`src/rtl/cube_pkg.sv`:
```
// Shared types and palette table for the cube shading stage.
// Palette entries are packed as {left, right, top, bg}, each 24-bit RGB.
package cube_pkg;

   typedef struct packed {
      logic [7:0] r;
      logic [7:0] g;
      logic [7:0] b;
   } rgb_t;

   typedef struct packed {
      rgb_t left;
      rgb_t right;
      rgb_t top;
      rgb_t bg;
   } palette_t;

   typedef enum logic [1:0] {
      IDLE,
      PENDING,
      APPLY
   } state_t;

   // Scheme 0 keeps a black background so a freshly reset display stays dark.
   localparam palette_t PAL [4] = '{
      {24'hE03030, 24'h30E030, 24'hC8C840, 24'h000000},
      {24'h2040E0, 24'hE08020, 24'hF0F0F0, 24'h303030},
      {24'h80FF80, 24'h8080FF, 24'hFF8080, 24'h202020},
      {24'hFFFF00, 24'h00FFFF, 24'hFF00FF, 24'h404040}
   };

   function automatic rgb_t shade(input rgb_t c);
      rgb_t s;
      s.r = c.r - (c.r >> 3);
      s.g = c.g - (c.g >> 3);
      s.b = c.b - (c.b >> 3);
      return s;
   endfunction

   function automatic rgb_t invert(input rgb_t c);
      return rgb_t'(~c);
   endfunction

endpackage

```
`src/rtl/cube_shader_coord_delay.sv`:
```
// LAT-stage shift register re-aligning raster x/y counters to a delayed pixel stream.
// Clears to (0,0) on reset.
module coord_delay #(
   parameter int LAT = 1,
   parameter int XW  = 11,
   parameter int YW  = 10
) (
   input  logic          clk,
   input  logic          rst_n,
   input  logic [XW-1:0] i_x,
   input  logic [YW-1:0] i_y,
   output logic [XW-1:0] o_x,
   output logic [YW-1:0] o_y
);

   logic [XW-1:0] r_x [LAT];
   logic [YW-1:0] r_y [LAT];

   always_ff @(posedge clk or negedge rst_n) begin
      if (!rst_n) begin
         for (int i = 0; i < LAT; i++) begin
            r_x[i] <= '0;
            r_y[i] <= '0;
         end
      end else begin
         r_x[0] <= i_x;
         r_y[0] <= i_y;
         for (int i = 1; i < LAT; i++) begin
            r_x[i] <= r_x[i-1];
            r_y[i] <= r_y[i-1];
         end
      end
   end

   assign o_x = r_x[LAT-1];
   assign o_y = r_y[LAT-1];

endmodule

```
`src/rtl/cube_shader.sv`:
```
// Colours cube face masks from a palette, with frame-synchronous palette
// switching and an optional blink highlight. Reset input is active-low.
module cube_shader
   import cube_pkg::*;
#(
   parameter int H_ACTIVE     = 800,
   parameter int V_ACTIVE     = 480,
   parameter int FACE_LAT     = 1,
   parameter int BLINK_FRAMES = 30
) (
   input  logic        clk,
   input  logic        reset,
   input  logic [10:0] x_cnt,
   input  logic [9:0]  y_cnt,
   input  logic        left_face,
   input  logic        right_face,
   input  logic [3:0]  top_face,
   input  logic        scheme_next,
   input  logic        highlight_en,
   output logic [7:0]  red,
   output logic [7:0]  green,
   output logic [7:0]  blue,
   output logic [1:0]  scheme,
   output logic        pending
);

   localparam logic [10:0] H_LIM      = 11'(H_ACTIVE);
   localparam logic [9:0]  V_LIM      = 10'(V_ACTIVE);
   localparam logic [7:0]  BLINK_LAST = 8'(BLINK_FRAMES - 1);

   logic [10:0] w_xa;
   logic [9:0]  w_ya;
   logic        w_active;
   logic        w_frameStart;
   logic [1:0]  w_palIdx;
   palette_t    w_pal;
   rgb_t        w_face;
   rgb_t        w_pix;
   logic        w_isFace;

   state_t      r_state;
   logic [1:0]  r_scheme;
   logic        r_pending;
   logic [7:0]  r_blinkCnt;
   logic        r_blinkOn;
   rgb_t        r_rgb;

   coord_delay #(
      .LAT (FACE_LAT),
      .XW  (11),
      .YW  (10)
   ) u_coordDelay (
      .clk   (clk),
      .rst_n (reset),
      .i_x   (x_cnt),
      .i_y   (y_cnt),
      .o_x   (w_xa),
      .o_y   (w_ya)
   );

   assign w_active     = (w_xa < H_LIM) && (w_ya < V_LIM);
   assign w_frameStart = (w_xa == '0) && (w_ya == '0);

   // During APPLY the scheme register has not stepped yet, but the pixel after
   // frame start must already use the new palette.
   assign w_palIdx = (r_state == APPLY) ? r_scheme + 2'd1 : r_scheme;
   assign w_pal    = PAL[w_palIdx];

   always_comb begin
      w_face   = w_pal.bg;
      w_isFace = 1'b1;
      if (left_face)
         w_face = w_pal.left;
      else if (right_face)
         w_face = w_pal.right;
      else if (top_face[0] | top_face[2])
         w_face = w_pal.top;
      else if (top_face[1] | top_face[3])
         w_face = shade(w_pal.top);
      else
         w_isFace = 1'b0;

      w_pix = '0;
      if (w_active)
         w_pix = (w_isFace && r_blinkOn && highlight_en) ? invert(w_face) : w_face;
   end

   always_ff @(posedge clk or negedge reset) begin
      if (!reset)
         r_rgb <= '0;
      else
         r_rgb <= w_pix;
   end

   always_ff @(posedge clk or negedge reset) begin
      if (!reset) begin
         r_state   <= IDLE;
         r_scheme  <= 2'd0;
         r_pending <= 1'b0;
      end else begin
         case (r_state)
            IDLE: begin
               if (scheme_next) begin
                  r_state   <= PENDING;
                  r_pending <= 1'b1;
               end
            end
            PENDING: begin
               if (w_frameStart)
                  r_state <= APPLY;
            end
            APPLY: begin
               r_scheme  <= r_scheme + 2'd1;
               r_state   <= IDLE;
               r_pending <= 1'b0;
            end
            default: begin
               r_state   <= IDLE;
               r_pending <= 1'b0;
            end
         endcase
      end
   end

   // Blink phase flips every BLINK_FRAMES frame starts while highlighting.
   always_ff @(posedge clk or negedge reset) begin
      if (!reset) begin
         r_blinkCnt <= 8'd0;
         r_blinkOn  <= 1'b0;
      end else if (!highlight_en) begin
         r_blinkCnt <= 8'd0;
         r_blinkOn  <= 1'b0;
      end else if (w_frameStart) begin
         if (r_blinkCnt == BLINK_LAST) begin
            r_blinkCnt <= 8'd0;
            r_blinkOn  <= ~r_blinkOn;
         end else begin
            r_blinkCnt <= r_blinkCnt + 8'd1;
         end
      end
   end

   assign red     = r_rgb.r;
   assign green   = r_rgb.g;
   assign blue    = r_rgb.b;
   assign scheme  = r_scheme;
   assign pending = r_pending;

endmodule
```
`config.mk`:
```
export PLATFORM = asap7
export DESIGN_NAME = cube_shader
export DESIGN_NICKNAME = d
export VERILOG_FILES = /design/src/rtl/cube_pkg.sv /design/src/rtl/cube_shader_coord_delay.sv /design/src/rtl/cube_shader.sv
export SDC_FILE = /design/constraint.sdc
export NUM_CORES = 1
export LEC_CHECK = 0
export BUFFER_PORTS_ARGS = -buffer_cell BUFx4_ASAP7_75t_R
export CAP_MARGIN = 10
export CORE_ASPECT_RATIO = 1.4
export CORE_MARGIN = 1.5
export CORE_UTILIZATION = 45
export CORNER = TC
export CTS_BUF_LIST = BUFx16f_ASAP7_75t_R
export DETAILED_ROUTE_END_ITERATION = 6
export HOLD_SLACK_MARGIN = 8.0
export PLACE_DENSITY = 0.74
export RECOVER_POWER = 100
export SLEW_MARGIN = 20
export SYNTH_ARGS = -nofsm -noshare
export SYNTH_HDL_FRONTEND = slang
export SYNTH_SLANG_ARGS = --single-unit
```
`constraint.sdc`:
```
# times in ps, capacitances in fF
create_clock -name clk -period 510 [get_ports clk]
set_clock_uncertainty 5 [all_clocks]
set_input_delay 25.5 -clock clk [delete_from_list [all_inputs] [get_ports clk]]
set_output_delay 25.5 -clock clk [all_outputs]
set_load 0.5 [all_outputs]
```
; After elaboration in Yosys (flattened, before gate mapping)
; Cells that the tools add are included.
[classes]
addsub = 5
magnitude_cmp = 3
eq_ne = 7
muxes = 25
bitwise_logic = 6
n_reduce_logical = 10
[op_table]
columns = cell, count
row1 = 96-bit binary-select mux with 2-bit select, 1
row2 = 96-bit two-way mux, 2
row3 = 24-bit two-way mux, 6
row4 = 8-bit two-way mux, 3
row5 = 24-bit NOT, 1
row6 = 8-bit by 5-bit subtractor with 8-bit output, 3
row7 = 11-bit logical NOT, 1
row8 = "11-bit by 10-bit < comparator with 1-bit output, second input constant", 1
row9 = 10-bit logical NOT, 1
row10 = "10-bit by 9-bit < comparator with 1-bit output, second input constant", 1
row11 = "8-bit by 1-bit adder with 8-bit output, second input constant", 1
row12 = "8-bit by 5-bit == test with 1-bit output, second input constant", 1
row13 = 1-bit two-way mux, 8
row14 = 2-bit two-way mux, 3
row15 = 2-bit AND reduction, 3
row16 = 1-bit logical AND, 4
row17 = "2-bit by 1-bit inequality test with 1-bit output, second input constant", 2
row18 = "2-bit inequality test, second input constant", 2
row19 = 2-bit one-hot mux with 2 select lines, 1
row20 = "3-bit greater-or-equal comparator, second input constant", 1
row21 = 2-bit NOT with 3-bit output, 1
row22 = "2-bit by 1-bit adder with 2-bit output, second input constant", 1
row23 = "2-bit by 1-bit == test with 1-bit output, second input constant", 1
row24 = "2-bit == test, second input constant", 1
row25 = 4 further kinds, 6
[totals]
regBits = 59
inputBits = 31
output_inout_bits = 27
word_cells = 66

; Depth between registers and ports, before layout
; Gate-level depths: netlist of the first run.
[depth]
ltp_word = 14
ltp_mapped = 10
ltp_nobuf = 7

; Cells and area by module
; A second synthesis of the first run with hierarchy kept.
[hier_totals]
cells_unflattened = 358
area_unflattened_um2 = 50.549
[by_module_without_submodules]
columns = mod, instances, cells_per_inst, area_per_inst_um2, seq_area_each_um2
row1 = cube_shader, 1, 315, 41.014, 13.268
row2 = coord_delay, 1, 43, 9.535, 7.961

; Worst setup path after synthesis of the first run
; OpenSTA, ideal clock, no wires.
[synth_timing]
kind = reg2reg
from = register u_coordDelay.r_y (netlist bit u_coordDelay.o_y[6])
to = register r_blinkCnt[7]
setup_time_ps = 18.8
t_arrival_ps = 264.6
t_required_ps = 486.2
slack_ps = 221.7
path_stages_with_launch = 7
n_path_buf = 0
synth_period_minus_slack_ps = 288.3
cell_sequence = DFFASRHQNx1 AND4x1 AND5x1 NAND3x1 OR5x1 XOR2x2 AND2x2
[synth_between]
elab_chain_len = 3
[synth_rtl]
columns = element, line_no
row1 = from (decl), cube_shader_coord_delay.sv:17  ; logic [YW-1:0] r_y [LAT];
row2 = "from (signal, indexed assignment)", cube_shader_coord_delay.sv:30  ; r_y[i] <= r_y[i-1];
row3 = 10-bit logical NOT, cube_shader.sv:62  ; assign w_frameStart = (w_xa == '0) && (w_ya == '0);
row4 = 1-bit logical AND, cube_shader.sv:62
row5 = 2-bit by 1-bit inequality test with 1-bit output (no line), n/a
row6 = to (signal assigned), cube_shader.sv:138  ; r_blinkCnt <= r_blinkCnt + 8'd1;
row7 = to (decl), cube_shader.sv:44  ; logic [7:0] r_blinkCnt;
; Every way passes these cells.
; A chain may end at the register's enable or synchronous reset.

==> impl_metrics.toml, run 1 <==
[status]
status = "finished clean"

[cells_and_area]
antenna_cells = 0
drive_gt1_share_pct = 41.21
area_growth_pct = 28.49
n_fill_cell = 543
nets = 491

[sta]
finalMaxSlewViolations = 0
setup_tns_ps = 0
layout_min_cycle_time_ps = 379.6
tightestPinTransition_ps = 278.6
hold_viol = 0
setup_viol = 0
max_freq_mhz = 2634
maxSlewHeadroom_pct = 12.94
post-route-period-util_pct = 74.43
rsz0062_at_grt = "false"

[drt]
wl_per_cell_um = 1.743
vias = 3461
ant_nets = 0
drt_iter0_markers = 76
dr.pass1.iters = 4
via_per_inst = 6.304
drcViolationCount = 0
drt_wl_total_um = 957

[yosys]
synth_compound_area_share_pct = 20.52
synth_area_leader_cell = "DFFASRHQNx1"
ys.flop_type = "DFFASRHQNx1"
avgSynthCellArea_um2 = 0.1499
synth_top_area_share_pct = 44.27
netlist_top_cells_count = "56 x DFFASRHQNx1, 29 x INVx1, 21 x AO21x1, 20 x AND2x2, 18 x OR3x1"
synth_warnings = 1
synth_most_common_cell = "DFFASRHQNx1"
synth_comb_area_leader = "simple AND/OR/NAND/NOR gates"
synth_simple_gate_area_share_pct = 22.99
syn_area_um2 = 47.95
synth_area_leaders = "DFFASRHQNx1 44%, AO21x1 3.8%, AND2x2 3.6%"
ys_types = 42
synth_seq_area_share_pct = 44.27
synthesis.instances = 320
synth-xor-area-share_pct = 4.013
synth_fa_ha_area_share_pct = 0
async_reset_ff_share_pct = 100.0
ys_ff_latch = 56

[global_routing]
grt_pass1_wl_um = 1566
gr-usage-all-layers_pct = 6.626
use_m3_pct = 14.68
grt_max_degree = 57
grt_pass1_vias = 3280
grt.busiest_layer = "M3"
grt_util_m4_pct = 2.224
grt_use_m2_pct = 13.04
grt-ovfl-total = 0

[floorplan]
die_height_um = 15.21
die-area_um2 = 178.4
start_util_pct = 46.43
core-area_um2 = 103.3
io_pins = 58
rows = 44
die-width_um = 11.72

[critical_path]
crit_path_end_kind = "flop"
cp_data_required_time_ps = 543
cp_max_fo = 18
start_kind = "flop"
critPathKind = "reg -> reg"
worstPathArrival_ps = 412

[power]
seq_power_share_pct = 35.9
swShare_pct = 28.75
total_power_uw = 255.8
p_per_area_mw_per_mm2 = 4151
p_clk_share_pct = 48.9
intPower_uw = 182.2
total_leakage_power_uw = 0.04825
switching_power_uw = 73.55
peakVddDrop_uv = 1984
combPwrFrac_pct = 15.2

[clock_tree]
clock_latency_ps = 43
h-tree-depth = 2
cts_max_path_buffers = 2
numClockSinks = 56
clockRootBuffer = "BUFx16f"
path_clk_slew_ps = 15
ctsResizeCount = 0
cts-buffers-inserted = 5
tritoncts = "built"

[job]
cap_violations = 0

[placed_design]
port_buffers = 57
place_hpwl_um = 712.5
place_congestion = 0.5288

[worst_hold_path]
hp-class = "in -> reg"
## power by group through the flow
stage / registers [µW] / clock network (µW) / logic [µW]
2_1_floorplan: 93.4 / 0 / 20.9
3_3_place_gp: 93.5 / 0 / 33.0
3_5_place_dp: 93.6 / 0 / 33.2
4_1_cts: 91.8 / 126 / 38.8
5_1_grt: 91.9 / 130 / 41.1
6_report: 91.9 / 125 / 38.9
## registers in the layout, indices dropped and copies added (netlist names)
| name | flops |
|---|---|
| r_state | 2 |
| pending | 1 |
| blue | 7 |
| u_coordDelay.o_y | 10 |
| r_blinkOn | 1 |
| scheme | 2 |
| green | 7 |
| red | 7 |
| u_coordDelay.o_x | 11 |
| r_blinkCnt | 8 |
## critical path: stages (launching register included)
cell         delay, ps
DFFASRHQNx1        117
INVx1               61
AO31x2              41
NAND2x1             27
INVx1               24
AO221x1             39
OA211x2             33
AO21x2              25
## final timing paths
kind                       cells after the start  slack, ps                       from                         to
max                                            7        130        scheme[1]$_DFF_PN0_         green[6]$_DFF_PN0_
min                                            2          9               highlight_en  r_blinkCnt[6]$_DFFE_PN0P_
max reg2reg                                    7        130        scheme[1]$_DFF_PN0_         green[6]$_DFF_PN0_
min reg2reg                                    2         67  r_blinkCnt[4]$_DFFE_PN0P_  r_blinkCnt[4]$_DFFE_PN0P_
max in group asynchronous                      2        400                      reset          blue[7]$_DFF_PN0_
min in group asynchronous                      2         26                      reset        scheme[1]$_DFF_PN0_
## layer usage
| layer | part of all wire, % | wire length, µm | vias up |
|---|---|---|---|
| M7 | 0 | 0 | - |
| M6 | 0 | 0 | 0 |
| M5 | 4.3 | 41 | 0 |
| M4 | 8.8 | 84 | 37 |
| M3 | 54 | 515 | 194 |
| M2 | 33 | 316 | 1891 |
| M1 | - | - | 1339 |
## cell type report
class	instances	area, µm²	area share (%)
well taps	88	2.566	4.165
inverters	35	1.575	2.556
repair buffers	100	8.923	14.48
flip-flops and latches	56	21.23	34.45
multi-input cells	206	22.73	36.89
clock buffers	5	1.604	2.603
clock inverters	3	0.5395	0.8755
tie cells	56	2.449	3.975
## layout by cell type (no fill, tap or decap), types with 2 or more instances in the layout
cell / n
OA31x2: 3
AO22x1: 3
AO221x1: 2
NAND3x1: 5
TIEHIx1: 56
AND4x1: 9
AOI221x1: 4
AND5x1: 2
AO21x1: 21
AND2x4: 2
OR3x1: 18
NAND2x1: 15
AOI211x1: 2
BUFx2: 44
AO31x2: 3
OR5x1: 4
BUFx16f: 5
AO21x2: 3
XNOR2x2: 7
DFFASRHQNx1: 56
AO32x1: 3
OA211x2: 12
INVx1: 34
XOR2x2: 5
OAI21x1: 5
INVx4: 2
AND3x1: 13
AND2x2: 20
OR4x1: 8
AOI21x1: 3
OA21x2: 14
NOR2x1: 7
OR2x2: 9
BUFx4: 56
## through the flow
step	area, µm²	hold WS, ps	instances	setup WS, ps	util, %
floorplan	50.36	-0.6627	375	221.7	-
global placement	56.53	33.08	498	169.6	54.73
detailed placement	56.53	33.08	498	162.8	54.73
CTS	61.80	9.861	549	161.2	59.84
global route	61.62	8.729	549	119.1	59.66
finish	61.62	8.783	549	130.4	59.66
## cell families (layout without fill, tap and decap cells)
logic type      after synthesis  count (layout)
simple gates                114             114
flops                        56              56
xor+xnor                     12              12
other cells                   1              56
buf+inv                      57             143
compound gates               80              80
## what timing repair did
action	CTS	global route
hold endpoints to repair	33	0
setup buffers	0	0
hold buffers	43	0
No activity file was read; power rests on OpenSTA's default activity.
==> run 2, diff against run 1 <==
==> constraint.sdc (replaced) <==
# times in ps, capacitances in fF
create_clock -name clk -period 359 [get_ports clk]
set_clock_uncertainty 5 [all_clocks]
set_input_delay 17.95 -clock clk [delete_from_list [all_inputs] [get_ports clk]]
set_output_delay 17.95 -clock clk [all_outputs]
set_load 0.5 [all_outputs]
==> impl_metrics.toml, run 2 (synthesis results as in run 1) <==
[status]
status = "finished clean"

[global_routing]
grt_max_degree = 57
gr-usage-all-layers_pct = 6.542
grt_pass1_wl_um = 1532
grt_pass1_vias = 3287
grt-ovfl-total = 0

[critical_path]
cp_data_required_time_ps = 378
crit_path_end_kind = "flop"
start_kind = "flop"
worstPathArrival_ps = 351
cp_max_fo = 10
critPathKind = "reg -> reg"
rrSetupSlack_ps = 27

[clock_tree]
cts_max_path_buffers = 2
clock_latency_ps = 43
holdBufCountCts = 44
path_clk_slew_ps = 15
postCtsSetupBuffers = 0
numClockSinks = 56
h-tree-depth = 2
ctsResizeCount = 0
cts-buffers-inserted = 5
tritoncts = "built"
clockRootBuffer = "BUFx16f"

[drt]
wl_per_cell_um = 1.708
via_per_inst = 6.185
drt_wl_total_um = 943
drcViolationCount = 0
vias = 3414
ant_nets = 0
dr.pass1.iters = 2
drt_iter0_markers = 85

[sta]
layout_min_cycle_time_ps = 332.3
post-route-period-util_pct = 92.56
maxSlewHeadroom_pct = 23.77
hold_viol = 0
finalMaxSlewViolations = 0
tightestPinTransition_ps = 243.9
hold_ws_ps = 12.41
setup_tns_ps = 0
setup_viol = 0
rsz0062_at_grt = "false"
max_freq_mhz = 3009

[floorplan]
start_util_pct = 46.43
core-area_um2 = 103.3
io_pins = 58
rows = 44
die-width_um = 11.72
die-area_um2 = 178.4
die_height_um = 15.21

[placed_design]
dpl_cell_area_um2 = 56.76
place_hpwl_um = 709.5
placed_cells = 500
port_buffers = 57
place_congestion = 0.5223

[power]
total_leakage_power_uw = 0.04894
peakVddDrop_uv = 3056
total_power_uw = 361.4
p_per_area_mw_per_mm2 = 5832

[cells_and_area]
drive_gt1_share_pct = 42.67
stdcell_area_um2 = 61.97
nets = 494
area_growth_pct = 29.22
n_fill_cell = 542
multiInputGateArea_um2 = 22.79
regArea_um2 = 21.23
final_cell_mix = "56 x DFFASRHQNx1, 56 x TIEHIx1, 56 x BUFx4, 47 x BUFx2, 30 x INVx1"
final_cells = 552
largest_reg_flops = 11
antenna_cells = 0

[worst_hold_path]
hp-class = "in -> reg"

[job]
cap_violations = 0
## run 2: cell types whose count changed in the layout (fill, tap and decap cells not counted)
cell | before | now
INVx2 | 0 | 3
NAND2x1 | 15 | 14
INVx1 | 34 | 30
INVx3 | 0 | 1
NAND2x2 | 0 | 1
BUFx2 | 44 | 47
## run 2: path summary, 6_finish.rpt
| check | startpoint | end | depth (start not counted) |
|---|---|---|---|
| setup / recovery | scheme[0]$_DFF_PN0_ | red[2]$_DFF_PN0_ | 6 |
| min in group asynchronous | reset | scheme[1]$_DFF_PN0_ | 2 |
| hold reg to reg | r_blinkCnt[4]$_DFFE_PN0P_ | r_blinkCnt[4]$_DFFE_PN0P_ | 2 |
| max in group asynchronous | reset | u_coordDelay.o_y[9]$_DFF_PN0_ | 2 |
| setup reg to reg | scheme[0]$_DFF_PN0_ | red[2]$_DFF_PN0_ | 6 |
| hold / removal | x_cnt[4] | u_coordDelay.o_x[4]$_DFF_PN0_ | 3 |
## run 2: critical path, cell delays in order, from the launching register on
cell and delay, ps:
DFFASRHQNx1 93, INVx1 40, AND3x2 39, OR4x1 57, OA211x2 50, NOR2x1 11
AO21x1 16
## run 2: cell type report
type / count / area share (%)
clock buffer: 5 / 2.588
clock inverter: 3 / 0.8706
inverter: 35 / 2.659
multi-input combinational: 206 / 36.78
sequential: 56 / 34.26
tap: 88 / 4.141
tie: 56 / 3.953
timing repair buffer: 103 / 14.75
## run 2: where the power goes
group	total [µW]	internal (µW)	switching [µW]
Clock	176	102	73.5
Sequential	130	128	2.05
Combinational	55.1	28.1	27.1
Total	361	259	103
## run 2: metal layers
| metal | vias to the layer above | global-route usage (%) | wire, µm |
|---|---|---|---|
| M5 | 0 | 1.975 | 40 |
| M7 | - | 0 | 0 |
| M4 | 42 | 1.910 | 78 |
| M3 | 188 | 14.56 | 505 |
| M2 | 1839 | 13.11 | 318 |
| M6 | 0 | 0 | 0 |
| M1 | 1345 | - | - |
## run 2: per-stage QoR
step | utilization (%) | worst slack, ps
after global routing | 59.99 | 16.90
after global placement | 54.95 | 43.73
after detailed placement | 54.95 | 41.27
after CTS | 60.14 | 39.46
final | 59.99 | 26.69
after floorplan | - | 70.66
